$ cat src/rtl/wavetable_rd_arbiter_if.sv
// Bus bundle for the wavetable read-port arbiter: oscillator request path,
// host readback path and the shared RAM read port.
interface wavetable_rd_arbiter_if #(
    parameter int ADDRWIDTH = 8,
    parameter int DATAWIDTH = 16,
    parameter int BANKWIDTH = 2
);
    logic                 osc_req;
    logic [ADDRWIDTH-1:0] osc_addr;
    logic [BANKWIDTH-1:0] osc_bank;
    logic                 osc_valid;
    logic [DATAWIDTH-1:0] osc_data;
    logic                 osc_drop;
    logic                 ext_enable;
    logic                 ext_read;
    logic [BANKWIDTH-1:0] ext_bank;
    logic                 ext_valid;
    logic [DATAWIDTH-1:0] ext_data;
    logic [ADDRWIDTH-1:0] ext_addr;
    logic [ADDRWIDTH-1:0] RADDR;
    logic [BANKWIDTH-1:0] rbank;
    logic                 RCLK;
    logic [DATAWIDTH-1:0] RDATA;
    logic                 busy;

    modport slave (
        input  osc_req, osc_addr, osc_bank, ext_enable, ext_read, ext_bank, RDATA,
        output osc_valid, osc_data, osc_drop, ext_valid, ext_data, ext_addr,
               RADDR, rbank, RCLK, busy
    );

    modport master (
        output osc_req, osc_addr, osc_bank, ext_enable, ext_read, ext_bank, RDATA,
        input  osc_valid, osc_data, osc_drop, ext_valid, ext_data, ext_addr,
               RADDR, rbank, RCLK, busy
    );
endinterface

$ cat src/rtl/wavetable_rd_arbiter.sv
// Shares the single wavetable RAM read port between the oscillator (priority)
// and the host readback path, with a starvation limit guaranteeing host progress.
module wavetable_rd_arbiter #(
    parameter int ADDRWIDTH      = 8,
    parameter int DATAWIDTH      = 16,
    parameter int BANKWIDTH      = 2,
    parameter int EXT_STARVE_MAX = 4
) (
    input  logic                  clk,
    input  logic                  rst,
    wavetable_rd_arbiter_if.slave bus
);
    localparam int SW = $clog2(EXT_STARVE_MAX + 1);
    localparam logic [SW-1:0] STARVE_MAX = SW'(EXT_STARVE_MAX);

    typedef enum logic [1:0] {
        S_IDLE  = 2'd0,
        S_ISSUE = 2'd1,
        S_WAIT  = 2'd2
    } state_t;

    state_t               r_state;
    logic                 r_osc_pend;
    logic [ADDRWIDTH-1:0] r_osc_addr;
    logic [BANKWIDTH-1:0] r_osc_bank;
    logic                 r_osc_drop;
    logic                 r_osc_valid;
    logic [DATAWIDTH-1:0] r_osc_data;
    logic                 r_ext_pend;
    logic                 r_ext_prev;
    logic                 r_ext_kill;
    logic [ADDRWIDTH-1:0] r_ext_addr;
    logic                 r_ext_valid;
    logic [DATAWIDTH-1:0] r_ext_data;
    logic [SW-1:0]        r_starve;
    logic                 r_owner_ext;
    logic [ADDRWIDTH-1:0] r_raddr;
    logic [BANKWIDTH-1:0] r_rbank;
    logic                 r_rclk;
    logic                 r_busy;

    logic w_idle;
    logic w_sel_ext;
    logic w_sel_osc;
    logic w_gnt_osc;
    logic w_gnt_ext;
    logic w_ext_edge;

    // Host wins a contested slot only once the oscillator has used up its allowance.
    assign w_idle     = (r_state == S_IDLE);
    assign w_sel_ext  = r_ext_pend && (!r_osc_pend || (r_starve == STARVE_MAX));
    assign w_sel_osc  = r_osc_pend && !w_sel_ext;
    assign w_gnt_osc  = w_idle && w_sel_osc;
    assign w_gnt_ext  = w_idle && w_sel_ext;
    assign w_ext_edge = bus.ext_read && !r_ext_prev;

    always_ff @(posedge clk) begin
        if (rst) begin
            r_state     <= S_IDLE;
            r_osc_pend  <= 1'b0;
            r_osc_addr  <= '0;
            r_osc_bank  <= '0;
            r_osc_drop  <= 1'b0;
            r_osc_valid <= 1'b0;
            r_osc_data  <= '0;
            r_ext_pend  <= 1'b0;
            r_ext_prev  <= 1'b0;
            r_ext_kill  <= 1'b0;
            r_ext_addr  <= '0;
            r_ext_valid <= 1'b0;
            r_ext_data  <= '0;
            r_starve    <= '0;
            r_owner_ext <= 1'b0;
            r_raddr     <= '0;
            r_rbank     <= '0;
            r_rclk      <= 1'b0;
            r_busy      <= 1'b0;
        end else begin
            r_osc_valid <= 1'b0;
            r_ext_valid <= 1'b0;
            r_osc_drop  <= 1'b0;
            r_ext_prev  <= bus.ext_read;

            // A fresh request landing on the grant cycle re-arms the pend flag.
            if (w_gnt_osc)
                r_osc_pend <= 1'b0;
            if (bus.osc_req) begin
                r_osc_pend <= 1'b1;
                r_osc_addr <= bus.osc_addr;
                r_osc_bank <= bus.osc_bank;
                if (r_osc_pend && !w_gnt_osc)
                    r_osc_drop <= 1'b1;
            end

            if (!bus.ext_enable)
                r_ext_pend <= 1'b0;
            else if (w_ext_edge)
                r_ext_pend <= 1'b1;
            else if (w_gnt_ext)
                r_ext_pend <= 1'b0;

            // Kill marks an ext access whose result must be discarded.
            if (!bus.ext_enable)
                r_ext_kill <= 1'b1;
            else if (w_gnt_ext)
                r_ext_kill <= 1'b0;

            if (w_gnt_ext || !r_ext_pend)
                r_starve <= '0;
            else if (w_gnt_osc && (r_starve != STARVE_MAX))
                r_starve <= r_starve + 1'b1;

            case (r_state)
                S_IDLE: begin
                    if (w_sel_ext || w_sel_osc) begin
                        r_owner_ext <= w_sel_ext;
                        r_raddr     <= w_sel_ext ? r_ext_addr : r_osc_addr;
                        r_rbank     <= w_sel_ext ? bus.ext_bank : r_osc_bank;
                        r_rclk      <= 1'b1;
                        r_busy      <= 1'b1;
                        r_state     <= S_ISSUE;
                    end
                end
                S_ISSUE: begin
                    r_rclk  <= 1'b0;
                    r_state <= S_WAIT;
                end
                S_WAIT: begin
                    r_busy  <= 1'b0;
                    r_state <= S_IDLE;
                    if (!r_owner_ext) begin
                        r_osc_data  <= bus.RDATA;
                        r_osc_valid <= 1'b1;
                    end else if (bus.ext_enable && !r_ext_kill) begin
                        r_ext_data  <= bus.RDATA;
                        r_ext_valid <= 1'b1;
                        r_ext_addr  <= r_ext_addr + 1'b1;
                    end
                end
                default: begin
                    r_rclk  <= 1'b0;
                    r_busy  <= 1'b0;
                    r_state <= S_IDLE;
                end
            endcase

            if (!bus.ext_enable)
                r_ext_addr <= '0;
        end
    end

    assign bus.osc_valid = r_osc_valid;
    assign bus.osc_data  = r_osc_data;
    assign bus.osc_drop  = r_osc_drop;
    assign bus.ext_valid = r_ext_valid;
    assign bus.ext_data  = r_ext_data;
    assign bus.ext_addr  = r_ext_addr;
    assign bus.RADDR     = r_raddr;
    assign bus.rbank     = r_rbank;
    assign bus.RCLK      = r_rclk;
    assign bus.busy      = r_busy;
endmodule

$ cat src/flat_wrapper.sv
// flat-port wrapper written by rule: the top's interface ports become plain ports
module wavetable_rd_arbiter_flat 
#(
    parameter int ADDRWIDTH      = 8,
    parameter int DATAWIDTH      = 16,
    parameter int BANKWIDTH      = 2,
    parameter int EXT_STARVE_MAX = 4
)
  (clk, rst, bus_osc_req, bus_osc_addr, bus_osc_bank, bus_ext_enable, bus_ext_read, bus_ext_bank, bus_RDATA, bus_osc_valid, bus_osc_data, bus_osc_drop, bus_ext_valid, bus_ext_data, bus_ext_addr, bus_RADDR, bus_rbank, bus_RCLK, bus_busy);
  wavetable_rd_arbiter_if #(.ADDRWIDTH(ADDRWIDTH), .DATAWIDTH(DATAWIDTH), .BANKWIDTH(BANKWIDTH)) bus_i ();
  input  logic clk;
  input  logic rst;
  input wire logic [$bits(bus_i.osc_req)-1:0] bus_osc_req;
  input wire logic [$bits(bus_i.osc_addr)-1:0] bus_osc_addr;
  input wire logic [$bits(bus_i.osc_bank)-1:0] bus_osc_bank;
  input wire logic [$bits(bus_i.ext_enable)-1:0] bus_ext_enable;
  input wire logic [$bits(bus_i.ext_read)-1:0] bus_ext_read;
  input wire logic [$bits(bus_i.ext_bank)-1:0] bus_ext_bank;
  input wire logic [$bits(bus_i.RDATA)-1:0] bus_RDATA;
  output wire logic [$bits(bus_i.osc_valid)-1:0] bus_osc_valid;
  output wire logic [$bits(bus_i.osc_data)-1:0] bus_osc_data;
  output wire logic [$bits(bus_i.osc_drop)-1:0] bus_osc_drop;
  output wire logic [$bits(bus_i.ext_valid)-1:0] bus_ext_valid;
  output wire logic [$bits(bus_i.ext_data)-1:0] bus_ext_data;
  output wire logic [$bits(bus_i.ext_addr)-1:0] bus_ext_addr;
  output wire logic [$bits(bus_i.RADDR)-1:0] bus_RADDR;
  output wire logic [$bits(bus_i.rbank)-1:0] bus_rbank;
  output wire logic [$bits(bus_i.RCLK)-1:0] bus_RCLK;
  output wire logic [$bits(bus_i.busy)-1:0] bus_busy;
  assign bus_i.osc_req = bus_osc_req;
  assign bus_i.osc_addr = bus_osc_addr;
  assign bus_i.osc_bank = bus_osc_bank;
  assign bus_i.ext_enable = bus_ext_enable;
  assign bus_i.ext_read = bus_ext_read;
  assign bus_i.ext_bank = bus_ext_bank;
  assign bus_i.RDATA = bus_RDATA;
  assign bus_osc_valid = bus_i.osc_valid;
  assign bus_osc_data = bus_i.osc_data;
  assign bus_osc_drop = bus_i.osc_drop;
  assign bus_ext_valid = bus_i.ext_valid;
  assign bus_ext_data = bus_i.ext_data;
  assign bus_ext_addr = bus_i.ext_addr;
  assign bus_RADDR = bus_i.RADDR;
  assign bus_rbank = bus_i.rbank;
  assign bus_RCLK = bus_i.RCLK;
  assign bus_busy = bus_i.busy;
  wavetable_rd_arbiter #(.ADDRWIDTH(ADDRWIDTH), .DATAWIDTH(DATAWIDTH), .BANKWIDTH(BANKWIDTH), .EXT_STARVE_MAX(EXT_STARVE_MAX)) u_core (.clk(clk), .rst(rst), .bus(bus_i));
endmodule
$ cat config.mk
export PLATFORM = ihp-sg13g2
export DESIGN_NAME = wavetable_rd_arbiter_flat
export DESIGN_NICKNAME = d
export VERILOG_FILES = /design/src/rtl/wavetable_rd_arbiter_if.sv /design/src/rtl/wavetable_rd_arbiter.sv /design/src/flat_wrapper.sv
export SDC_FILE = /design/constraint.sdc
export NUM_CORES = 1
export LEC_CHECK = 0
export ABC_AREA = 0
export BUFFER_PORTS_ARGS = -buffer_cell sg13g2_buf_4
export CORE_MARGIN = 17
export CORE_UTILIZATION = 40
export DETAILED_ROUTE_END_ITERATION = 16
export PLACE_DENSITY = 0.66
export SYNTH_ARGS = -nofsm -noshare
export SYNTH_HDL_FRONTEND = slang
export SYNTH_SLANG_ARGS = --single-unit
$ cat constraint.sdc
create_clock -name clk -period 1 [get_ports clk]
set_clock_uncertainty 0.15 [all_clocks]
set_input_delay 0.1 -clock clk [delete_from_list [all_inputs] [get_ports clk]]
set_output_delay 0.1 -clock clk [all_outputs]
set_load 0.02 [all_outputs]
==> impl_metrics.env, run 1 <==
export IMPL_layout_drive_gt1_share=0.4401
export IMPL_synth_area_per_cell_um2=17.88
export IMPL_final_common_cell="buf_4"
export IMPL_p_sw_mw=1.168
export IMPL_dp_hpwl_um=10030
export IMPL_postPlaceCellArea_mm2=0.008486
export IMPL_wire_per_inst_um=21.63
export IMPL_endpoint_kind="flip-flop"
export IMPL_power_mw=7.015
export IMPL_ant_nets=0
export IMPL_num_vias=3173
export IMPL_max_stage_delay_ps=230
export IMPL_p_int_mw=5.847
export IMPL_initial_core_util=0.4141
export IMPL_drv_fanout=1
export IMPL_fillCellCount=680
export IMPL_critPathSlowestCell="o21ai_1"
export IMPL_synth_cells=347
export IMPL_core_area_mm2=0.01498
export IMPL_maxSlewHeadroom=0.8965
export IMPL_drt_wl_total_um=13910
export IMPL_clockBufferDepth=2
export IMPL_crit_type="flip-flop to flip-flop"
export IMPL_outcome="finished with violations"
export IMPL_nets=665
export IMPL_synth_seq_cells=75
export IMPL_stdcell_count=643
export IMPL_antenna_found_initial=0
export IMPL_post_route_period_util=1.104
export IMPL_synth_simple_area_share=0.1925
export IMPL_ys_warn_count=1
export IMPL_die_w_um=158.5
export IMPL_clkSinkCount=75
export IMPL_via_per_inst=4.935
export IMPL_synth_xor_area_share=0.01872
export IMPL_hp_class="input port to flip-flop"
export IMPL_power_density_mw_per_mm2=667.7
export IMPL_layout_setup_ws_ps=-104.3
export IMPL_grt_pass1_vias=3433
export IMPL_cts_tree="done"
export IMPL_drv_cap=0
export IMPL_cts_buffers=17
export IMPL_yosysUniqueCellTypes=30
export IMPL_first_pass_iters=4
export IMPL_synthTopCellsByArea="dfrbpq_1, nand2_1, a21oi_1, a21oi_2, a221oi_1"
export IMPL_die_h_um=158.5
export IMPL_place_congestion=0.5068
export IMPL_slew_violations=0
export IMPL_clk_latency_ps=330
export IMPL_place_ws_ps=-89.05
export IMPL_seq_power_share=0.602
export IMPL_critPathTopFamily="compound AO/OA/AOI/OAI gates"
export IMPL_setup_tns_final_ps=-3041
export IMPL_layout_min_cycle_time_ps=1104
export IMPL_clkPwrFrac=0.304
export IMPL_yosysTopAreaCellShare=0.5923
export IMPL_switching_share=0.1665
export IMPL_drc=0
export IMPL_synth_seq_area_share=0.5923
export IMPL_p_comb_frac=0.094
export IMPL_critPathLaunchType="flip-flop"
export IMPL_fin_area_mm2=0.01051
export IMPL_fmax_mhz=905.6
export IMPL_final_cell_mix="buf_4, tiehi, nand2_2, dfrbpq_1, buf_1"
export IMPL_required_ps=1040
export IMPL_grt_max_degree=17
export IMPL_syn_area_mm2=0.006203
export IMPL_failed_checks="max-fanout violations, negative setup slack"
export IMPL_placedCellCount=553
export IMPL_leakage_nw=377.2
export IMPL_crit_buf_inv=1
export IMPL_dieArea_mm2=0.02513
export IMPL_row_count=32
export IMPL_synthMuxAreaShare=0
export IMPL_gr_usage_all_layers=0.07590
export IMPL_grt_pass1_wl_um=22090
export IMPL_synth_compound_area_frac=0.1342
export IMPL_worst_pin_slew_ps=259.4
export IMPL_io_pins=88
export IMPL_tapCellCount=0
export IMPL_n_antenna_cell=0
export IMPL_portBuffers=87
export IMPL_grt_setup_unrepaired="yes"
export IMPL_seq_area_mm2=0.003696
export IMPL_vdd_drop_max_mv=18.56
export IMPL_cts_root_buf="buf_4"
export IMPL_crit_chain="o21ai_1 > buf_2 > a21oi_1 > a221oi_1"
export IMPL_worstPathMaxFanout=8
export IMPL_synthToLayoutAreaGrowth_pct=69.35
export IMPL_synth_ff_type="dfrbpq_1"
export IMPL_drt_initial_drc_count=218
export IMPL_htree_levels=4
export IMPL_clkTransAtPathRegs_ps=30
export IMPL_multi_input_area_mm2=0.002595
export IMPL_synth_comb_area_leader="simple AND/OR/NAND/NOR gates"
export IMPL_grt_overflow_total=0
export IMPL_setup_viol=54
export IMPL_final_hold_viol_count=0
export IMPL_synth_top_area_cell="dfrbpq_1"
export IMPL_arrival_ps=1140
==> logic make-up (layout without fill, tap and decap cells) <==
family	Yosys count	in the layout
AND/OR/NAND/NOR	147	147
AO/OA/AOI/OAI	79	79
flip-flops	75	75
buffers and inverters	37	259
XOR/XNOR	8	8
other	1	75
==> power by group through the flow <==
stage,combinational [mW],clock [mW],sequential [mW]
after floorplan,0.206,0,4.29
after global placement,0.461,0,4.26
after detailed placement,0.468,0,4.26
after CTS,0.610,2.18,4.22
after global routing,0.714,2.32,4.23
final,0.657,2.14,4.22
==> through the flow <==
stage | hold slack [ps] | utilization
6_report | 40.94 | 0.7013
5_1_grt | 49.74 | 0.7013
4_1_cts | -8.165 | 0.6784
3_5_place_dp | 111.6 | 0.5665
3_3_place_gp | 110.8 | 0.5665
2_1_floorplan | 24.91 | -
==> worst register-to-register path, stage delays in order (launching register included) <==
cell and delay [ps]:
dfrbpq_2 190, o21ai_1 230, buf_2 190, a21oi_1 50, a221oi_1 140
==> routing by layer <==
metal,vias to the layer above,global-route usage,wire length (um)
Metal2,1390,0.2029,8115
Metal3,57,0.1118,5540
Metal1,1726,-,-
Metal5,-,0,0
Metal4,0,0,253
==> state kept, by name, indices dropped and copies added, names as in the netlist, 2 cells and up <==
register and cells:
u_core.bus.osc_data 16, u_core.r_osc_bank 2, u_core.r_osc_addr 8, u_core.bus.RADDR 8, u_core.r_state 2, u_core.bus.ext_addr 8, u_core.r_starve 3, u_core.bus.rbank 2
u_core.bus.ext_data 16
==> cell usage after synthesis (3+ instances only) <==
master / n
a21oi_1: 52
a21oi_2: 10
a221oi_1: 10
buf_1: 9
buf_4: 6
buf_8: 5
dfrbpq_1: 75
inv_1: 14
nand2_1: 87
nand2_2: 10
nand2b_1: 7
nand3_1: 3
nor2_1: 15
nor2b_1: 4
nor3_1: 6
nor4_1: 4
o21ai_1: 4
xnor2_1: 8
==> final cells by class <==
class / instances / area share
Sequential cell: 75 / 0.3518
Timing Repair Buffer: 215 / 0.2967
Multi-Input combinational cell: 234 / 0.2470
Tie cell: 75 / 0.05181
Clock buffer: 25 / 0.04283
Inverter: 14 / 0.007254
Clock inverter: 5 / 0.002591
==> final timing paths <==
| kind | start | endpoint | slack [ps] | cells after the start |
|---|---|---|---|---|
| worst min-delay path | bus_ext_enable | u_core.bus.ext_addr[2]$_SDFFE_PP0P_ | 40 | 6 |
| worst max register to register | u_core.r_ext_pend$_SDFFE_PP0P_ | u_core.bus.RADDR[7]$_SDFFE_PP0P_ | -100 | 4 |
| worst max-delay path | u_core.r_ext_pend$_SDFFE_PP0P_ | u_core.bus.RADDR[7]$_SDFFE_PP0P_ | -100 | 4 |
| worst min register to register | u_core.bus.osc_data[7]$_SDFFE_PP0P_ | u_core.bus.osc_data[7]$_SDFFE_PP0P_ | 150 | 2 |
==> timing repair <==
| item | in CTS | in global routing |
|---|---|---|
| gates resized for setup | 81 | 42 |
| hold endpoints to repair | 66 | 6 |
| setup buffers | 8 | 12 |
| hold buffers | 42 | 2 |
| pin swaps | 60 | 40 |
| endpoints found under the setup margin | 57 | 70 |
No activity file was read; power rests on OpenSTA's default activity.
==> run 2: changes to the inputs <==
==> constraint.sdc (replaced) <==
create_clock -name clk -period 1 [get_ports clk]
set_clock_uncertainty 0.15 [all_clocks]
set_input_delay 0.2 -clock clk [delete_from_list [all_inputs] [get_ports clk]]
set_output_delay 0.2 -clock clk [all_outputs]
set_load 0.02 [all_outputs]
==> impl_metrics.env, run 2 (synthesis results as in run 1) <==
export IMPL_endpoint_kind="flip-flop"
export IMPL_clkSinkCount=75
export IMPL_num_vias=3350
export IMPL_layout_min_cycle_time_ps=1116
export IMPL_worst_pin_slew_ps=210.7
export IMPL_clkPwrFrac=0.305
export IMPL_cts_root_buf="buf_4"
export IMPL_via_per_inst=4.934
export IMPL_reg2reg_from="u_core.r_ext_pend$_SDFFE_PP0P_"
export IMPL_p_comb_frac=0.101
export IMPL_fin_area_mm2=0.01127
export IMPL_layout_setup_ws_ps=-116.4
export IMPL_dp_hpwl_um=10090
export IMPL_final_common_cell="buf_1"
export IMPL_vdd_drop_max_mv=12.71
export IMPL_final_util=0.7523
export IMPL_cts_buffers=17
export IMPL_setup_viol=59
export IMPL_drc=0
export IMPL_first_pass_iters=4
export IMPL_outcome="finished with violations"
export IMPL_min_path_cells=5
export IMPL_leakage_nw=359.3
export IMPL_hp_class="input port to flip-flop"
export IMPL_p_int_mw=5.933
export IMPL_r2r_cells=5
export IMPL_drt_wl_total_um=15670
export IMPL_place_congestion=0.5045
export IMPL_required_ps=1050
export IMPL_switching_share=0.1724
export IMPL_critPathLaunch="u_core.r_ext_pend$_SDFFE_PP0P_"
export IMPL_htree_levels=4
export IMPL_crit_type="flip-flop to flip-flop"
export IMPL_metal3RoutedLength_um=5881
export IMPL_ant_nets=0
export IMPL_grt_overflow_total=0
export IMPL_maxSlewHeadroom=0.9160
export IMPL_fmax_mhz=895.8
export IMPL_post_route_period_util=1.116
export IMPL_power_density_mw_per_mm2=636.2
export IMPL_p_sw_mw=1.236
export IMPL_fillCellCount=601
export IMPL_metal2_length_um=9553
export IMPL_failed_checks="max-fanout violations, negative setup slack"
export IMPL_power_mw=7.170
export IMPL_synthToLayoutAreaGrowth_pct=81.66
export IMPL_critPathLaunchType="flip-flop"
export IMPL_grt_pass1_vias=3402
export IMPL_cts_hold_fix_buffers=32
export IMPL_grt_max_degree=17
export IMPL_portBuffers=87
export IMPL_arrival_ps=1160
export IMPL_worstReg2RegEnd="u_core.bus.RADDR[1]$_SDFFE_PP0P_"
export IMPL_drt_initial_drc_count=150
export IMPL_dieArea_mm2=0.02513
export IMPL_io_pins=88
export IMPL_final_hold_viol_count=0
export IMPL_grt_pass1_wl_um=21930
export IMPL_postPlaceCellArea_mm2=0.008488
export IMPL_final_cell_mix="buf_1, buf_8, tiehi, nand2_2, dfrbpq_2"
export IMPL_core_area_mm2=0.01498
export IMPL_seq_power_share=0.594
export IMPL_die_h_um=158.5
export IMPL_wl_metal4_um=231
export IMPL_cts_tree="done"
export IMPL_initial_core_util=0.4141
export IMPL_hold_path_end="u_core.bus.ext_addr[4]$_SDFFE_PP0P_"
export IMPL_worstPathMaxFanout=8
export IMPL_holdCritStartpoint="bus_ext_enable"
export IMPL_r2r_setup_slack_ps=-120
export IMPL_drv_cap=0
export IMPL_row_count=32
export IMPL_clockBufferDepth=2
export IMPL_grt_setup_unrepaired="yes"
export IMPL_layout_drive_gt1_share=0.4934
export IMPL_clk_latency_ps=340
export IMPL_die_w_um=158.5
export IMPL_n_antenna_cell=0
export IMPL_placedCellCount=554
export IMPL_nets=700
export IMPL_slew_violations=0
export IMPL_drv_fanout=1
export IMPL_gr_usage_all_layers=0.07606
export IMPL_clkTransAtPathRegs_ps=30
export IMPL_antenna_found_initial=0
export IMPL_place_ws_ps=-142.6
export IMPL_stdcell_count=679
export IMPL_wire_per_inst_um=23.07
export IMPL_whs_ps=16.40
export IMPL_setup_tns_final_ps=-3502
export IMPL_tapCellCount=0
==> run 2: power by group through the flow <==
stage	logic, mW	clock network [mW]	registers (mW)
floorplan	0.206	0	4.29
global placement	0.467	0	4.26
detailed placement	0.472	0	4.26
CTS	0.611	2.22	4.23
global route	0.778	2.36	4.26
finish	0.722	2.19	4.26
==> run 2: what timing repair did <==
item                                   4_1_cts  5_1_grt
setup endpoints to repair                   92      114
endpoints found under the hold margin       51        2
pin swaps                                   45       49
setup buffers                               22       45
resized for setup                          123      111
==> run 2: worst max-delay path by stage <==
stage | to | slack, ps | cells after the start
floorplan | u_core.bus.ext_addr[5]$_SDFFE_PP0P_ | -80 | 4
global placement | u_core.bus.ext_data[1]$_SDFFE_PP0P_ | -110 | 7
detailed placement | u_core.bus.ext_data[2]$_SDFFE_PP0P_ | -140 | 7
CTS | u_core.bus.osc_data[2]$_SDFFE_PP0P_ | -70 | 6
global route | u_core.bus.RADDR[2]$_SDFFE_PP0P_ | -180 | 5
finish | u_core.bus.RADDR[1]$_SDFFE_PP0P_ | -120 | 5
==> run 2: worst max-delay path, stage by stage, from the launching register on <==
cell and delay [ps]:
dfrbpq_2 200, nor2b_2 130, a21o_1 150, buf_8 100
a21oi_1 90, a221oi_1 150
==> run 2: layout make-up <==
cell class                 instances  area (um2)  area share
clock buffer                      26       457.2     0.04057
inverter                          14       76.20    0.006762
sequential                        75        3783      0.3357
multi-input combinational        234        2604      0.2310
tie                               75       544.3     0.04830
timing repair buffer             250        3778      0.3352
clock inverter                     5       27.22    0.002415
==> run 2: layer usage <==
metal / global-route usage / share of wire / up-vias
Metal1: - / - / 1797
Metal2: 0.2001 / 0.61 / 1506
Metal3: 0.1134 / 0.38 / 47
Metal4: 0.001427 / 0.015 / 0
Metal5: 0 / 0 / -
==> run 3: changes to the inputs <==
- BUFFER_PORTS_ARGS: -buffer_cell sg13g2_buf_4 -> unset
- DONT_BUFFER_PORTS: unset -> 1
- PLACE_DENSITY: 0.66 -> unset
==> impl_metrics.env, run 3 (synthesis results as in run 1) <==
export IMPL_outcome="finished with violations"
export IMPL_failed_checks="negative hold slack, max-fanout violations, negative setup slack"
export IMPL_power_density_mw_per_mm2=741.7
export IMPL_setup_viol=54
export IMPL_worstReg2RegEnd="u_core.bus.RADDR[0]$_SDFFE_PP0P_"
export IMPL_holdCritStartpoint="rst"
export IMPL_gr_usage_all_layers=0.07091
export IMPL_die_w_um=158.5
export IMPL_grt_max_degree=66
export IMPL_layout_min_cycle_time_ps=1096
export IMPL_fillCellCount=759
export IMPL_synthToLayoutAreaGrowth_pct=48.58
export IMPL_maxSlewHeadroom=0.9241
export IMPL_whs_ps=-227.8
export IMPL_min_path_cells=1
export IMPL_drv_cap=0
export IMPL_cts_root_buf="buf_4"
export IMPL_drc=0
export IMPL_final_common_cell="tiehi"
export IMPL_post_route_period_util=1.096
export IMPL_stdcell_count=547
export IMPL_htree_levels=4
export IMPL_place_congestion=0.5103
export IMPL_cts_tree="done"
export IMPL_required_ps=1040
export IMPL_final_hold_viol_count=70
export IMPL_num_vias=2782
export IMPL_layout_drive_gt1_share=0.3656
export IMPL_vdd_drop_max_mv=10.91
export IMPL_max_stage_delay_ps=210
export IMPL_slew_violations=0
export IMPL_row_count=32
export IMPL_clkTransAtPathRegs_ps=30
export IMPL_core_area_mm2=0.01498
export IMPL_n_antenna_cell=0
export IMPL_place_ws_ps=-134.7
export IMPL_dieArea_mm2=0.02513
export IMPL_hold_path_end="u_core.bus.ext_data[12]$_SDFFE_PP0P_"
export IMPL_antenna_found_initial=0
export IMPL_worstPathMaxFanout=8
export IMPL_ant_nets=0
export IMPL_clk_latency_ps=330
export IMPL_fin_area_mm2=0.009217
export IMPL_grt_setup_unrepaired="yes"
export IMPL_r2r_setup_slack_ps=-100
export IMPL_leakage_nw=432.7
export IMPL_tapCellCount=0
export IMPL_drv_fanout=1
export IMPL_dp_hpwl_um=9067
export IMPL_hp_class="input port to flip-flop"
export IMPL_via_per_inst=5.086
export IMPL_clockBufferDepth=2
export IMPL_grt_pass1_vias=3002
export IMPL_initial_core_util=0.4141
export IMPL_io_pins=88
export IMPL_r2r_cells=5
export IMPL_postPlaceCellArea_mm2=0.007210
export IMPL_first_pass_iters=4
export IMPL_setup_tns_final_ps=-2520
export IMPL_reg2reg_from="u_core.r_ext_pend$_SDFFE_PP0P_"
export IMPL_arrival_ps=1130
export IMPL_drt_wl_total_um=12980
export IMPL_worst_pin_slew_ps=190.4
export IMPL_cts_buffers=17
export IMPL_portBuffers=0
export IMPL_grt_pass1_wl_um=20250
export IMPL_clkSinkCount=75
export IMPL_layout_setup_ws_ps=-96.05
export IMPL_drt_initial_drc_count=149
export IMPL_nets=569
export IMPL_crit_chain="nor2b_2 > a21o_1 > buf_8 > a21oi_1 > a221oi_1"
export IMPL_die_h_um=158.5
export IMPL_critPathSlowestCell="dfrbpq_2"
export IMPL_placedCellCount=457
export IMPL_critPathLaunchType="flip-flop"
export IMPL_fmax_mhz=912.4
export IMPL_wire_per_inst_um=23.72
export IMPL_crit_type="flip-flop to flip-flop"
export IMPL_grt_overflow_total=0
export IMPL_final_cell_mix="tiehi, dfrbpq_1, nand2_2, buf_8, buf_1"
export IMPL_endpoint_kind="flip-flop"
[run 3: final cells by class]
class | instances | area [um2] | area share
clock buffers | 25 | 450.0 | 0.04882
tie cells | 75 | 544.3 | 0.05906
repair buffers | 119 | 1822 | 0.1976
flip-flops and latches | 75 | 3696 | 0.4010
clock inverters | 5 | 27.22 | 0.002953
multi-input cells | 234 | 2600 | 0.2821
inverters | 14 | 78.02 | 0.008465
[run 3: worst max path at each step]
stage | start | end | slack (ps)
6_report | u_core.r_ext_pend$_SDFFE_PP0P_ | u_core.bus.RADDR[0]$_SDFFE_PP0P_ | -100
5_1_grt | u_core.r_ext_pend$_SDFFE_PP0P_ | u_core.bus.RADDR[0]$_SDFFE_PP0P_ | -170
4_1_cts | u_core.r_ext_pend$_SDFFE_PP0P_ | u_core.bus.RADDR[4]$_SDFFE_PP0P_ | -80
3_5_place_dp | u_core.r_state[1]$_SDFFE_PP0P_ | u_core.bus.ext_addr[5]$_SDFFE_PP0P_ | -130
3_3_place_gp | u_core.r_state[1]$_SDFFE_PP0P_ | u_core.bus.ext_addr[7]$_SDFFE_PP0P_ | -90
2_1_floorplan | u_core.bus.ext_addr[1]$_SDFFE_PP0P_ | u_core.bus.ext_addr[5]$_SDFFE_PP0P_ | -80
[run 3: timing repair]
| item | CTS | global route |
|---|---|---|
| setup buffers | 13 | 11 |
| hold buffers | 39 | 1 |
| pin swaps | 42 | 45 |
| endpoints found under the setup margin | 62 | 70 |
| endpoints found under the hold margin | 75 | 70 |
| gates resized for setup | 83 | 51 |
[run 3: critical path: cells and delay by family (launching register included)]
family / cells / cell delay [ps]
flip-flops: 1 / 210
AND/OR/NAND/NOR: 1 / 120
AO/OA/AOI/OAI: 3 / 370
buffers and inverters: 1 / 110
[run 3: metal layers]
| metal | track usage | up-vias | wire, um |
|---|---|---|---|
| Metal5 | 0 | - | 0 |
| Metal2 | 0.1860 | 1232 | 7473 |
| Metal3 | 0.1071 | 21 | 5387 |
| Metal4 | 0 | 0 | 115 |
| Metal1 | - | 1529 | - |
[run 3: power breakdown]
group	switching [mW]	internal [mW]
sequential	0.0840	4.18
combinational	0.199	0.240
clock	0.822	1.31
total	1.10	5.73
[run 3: per-stage QoR]
step | hold slack, ps | utilization | power (mW)
final | -227.8 | 0.6153 | 6.837
after global routing | -215.6 | 0.6153 | 7.089
after CTS | -205.3 | 0.5918 | 6.843
after global placement | 128.9 | 0.4813 | 4.549
after floorplan | 120.0 | - | 4.491
after detailed placement | 132.2 | 0.4813 | 4.556
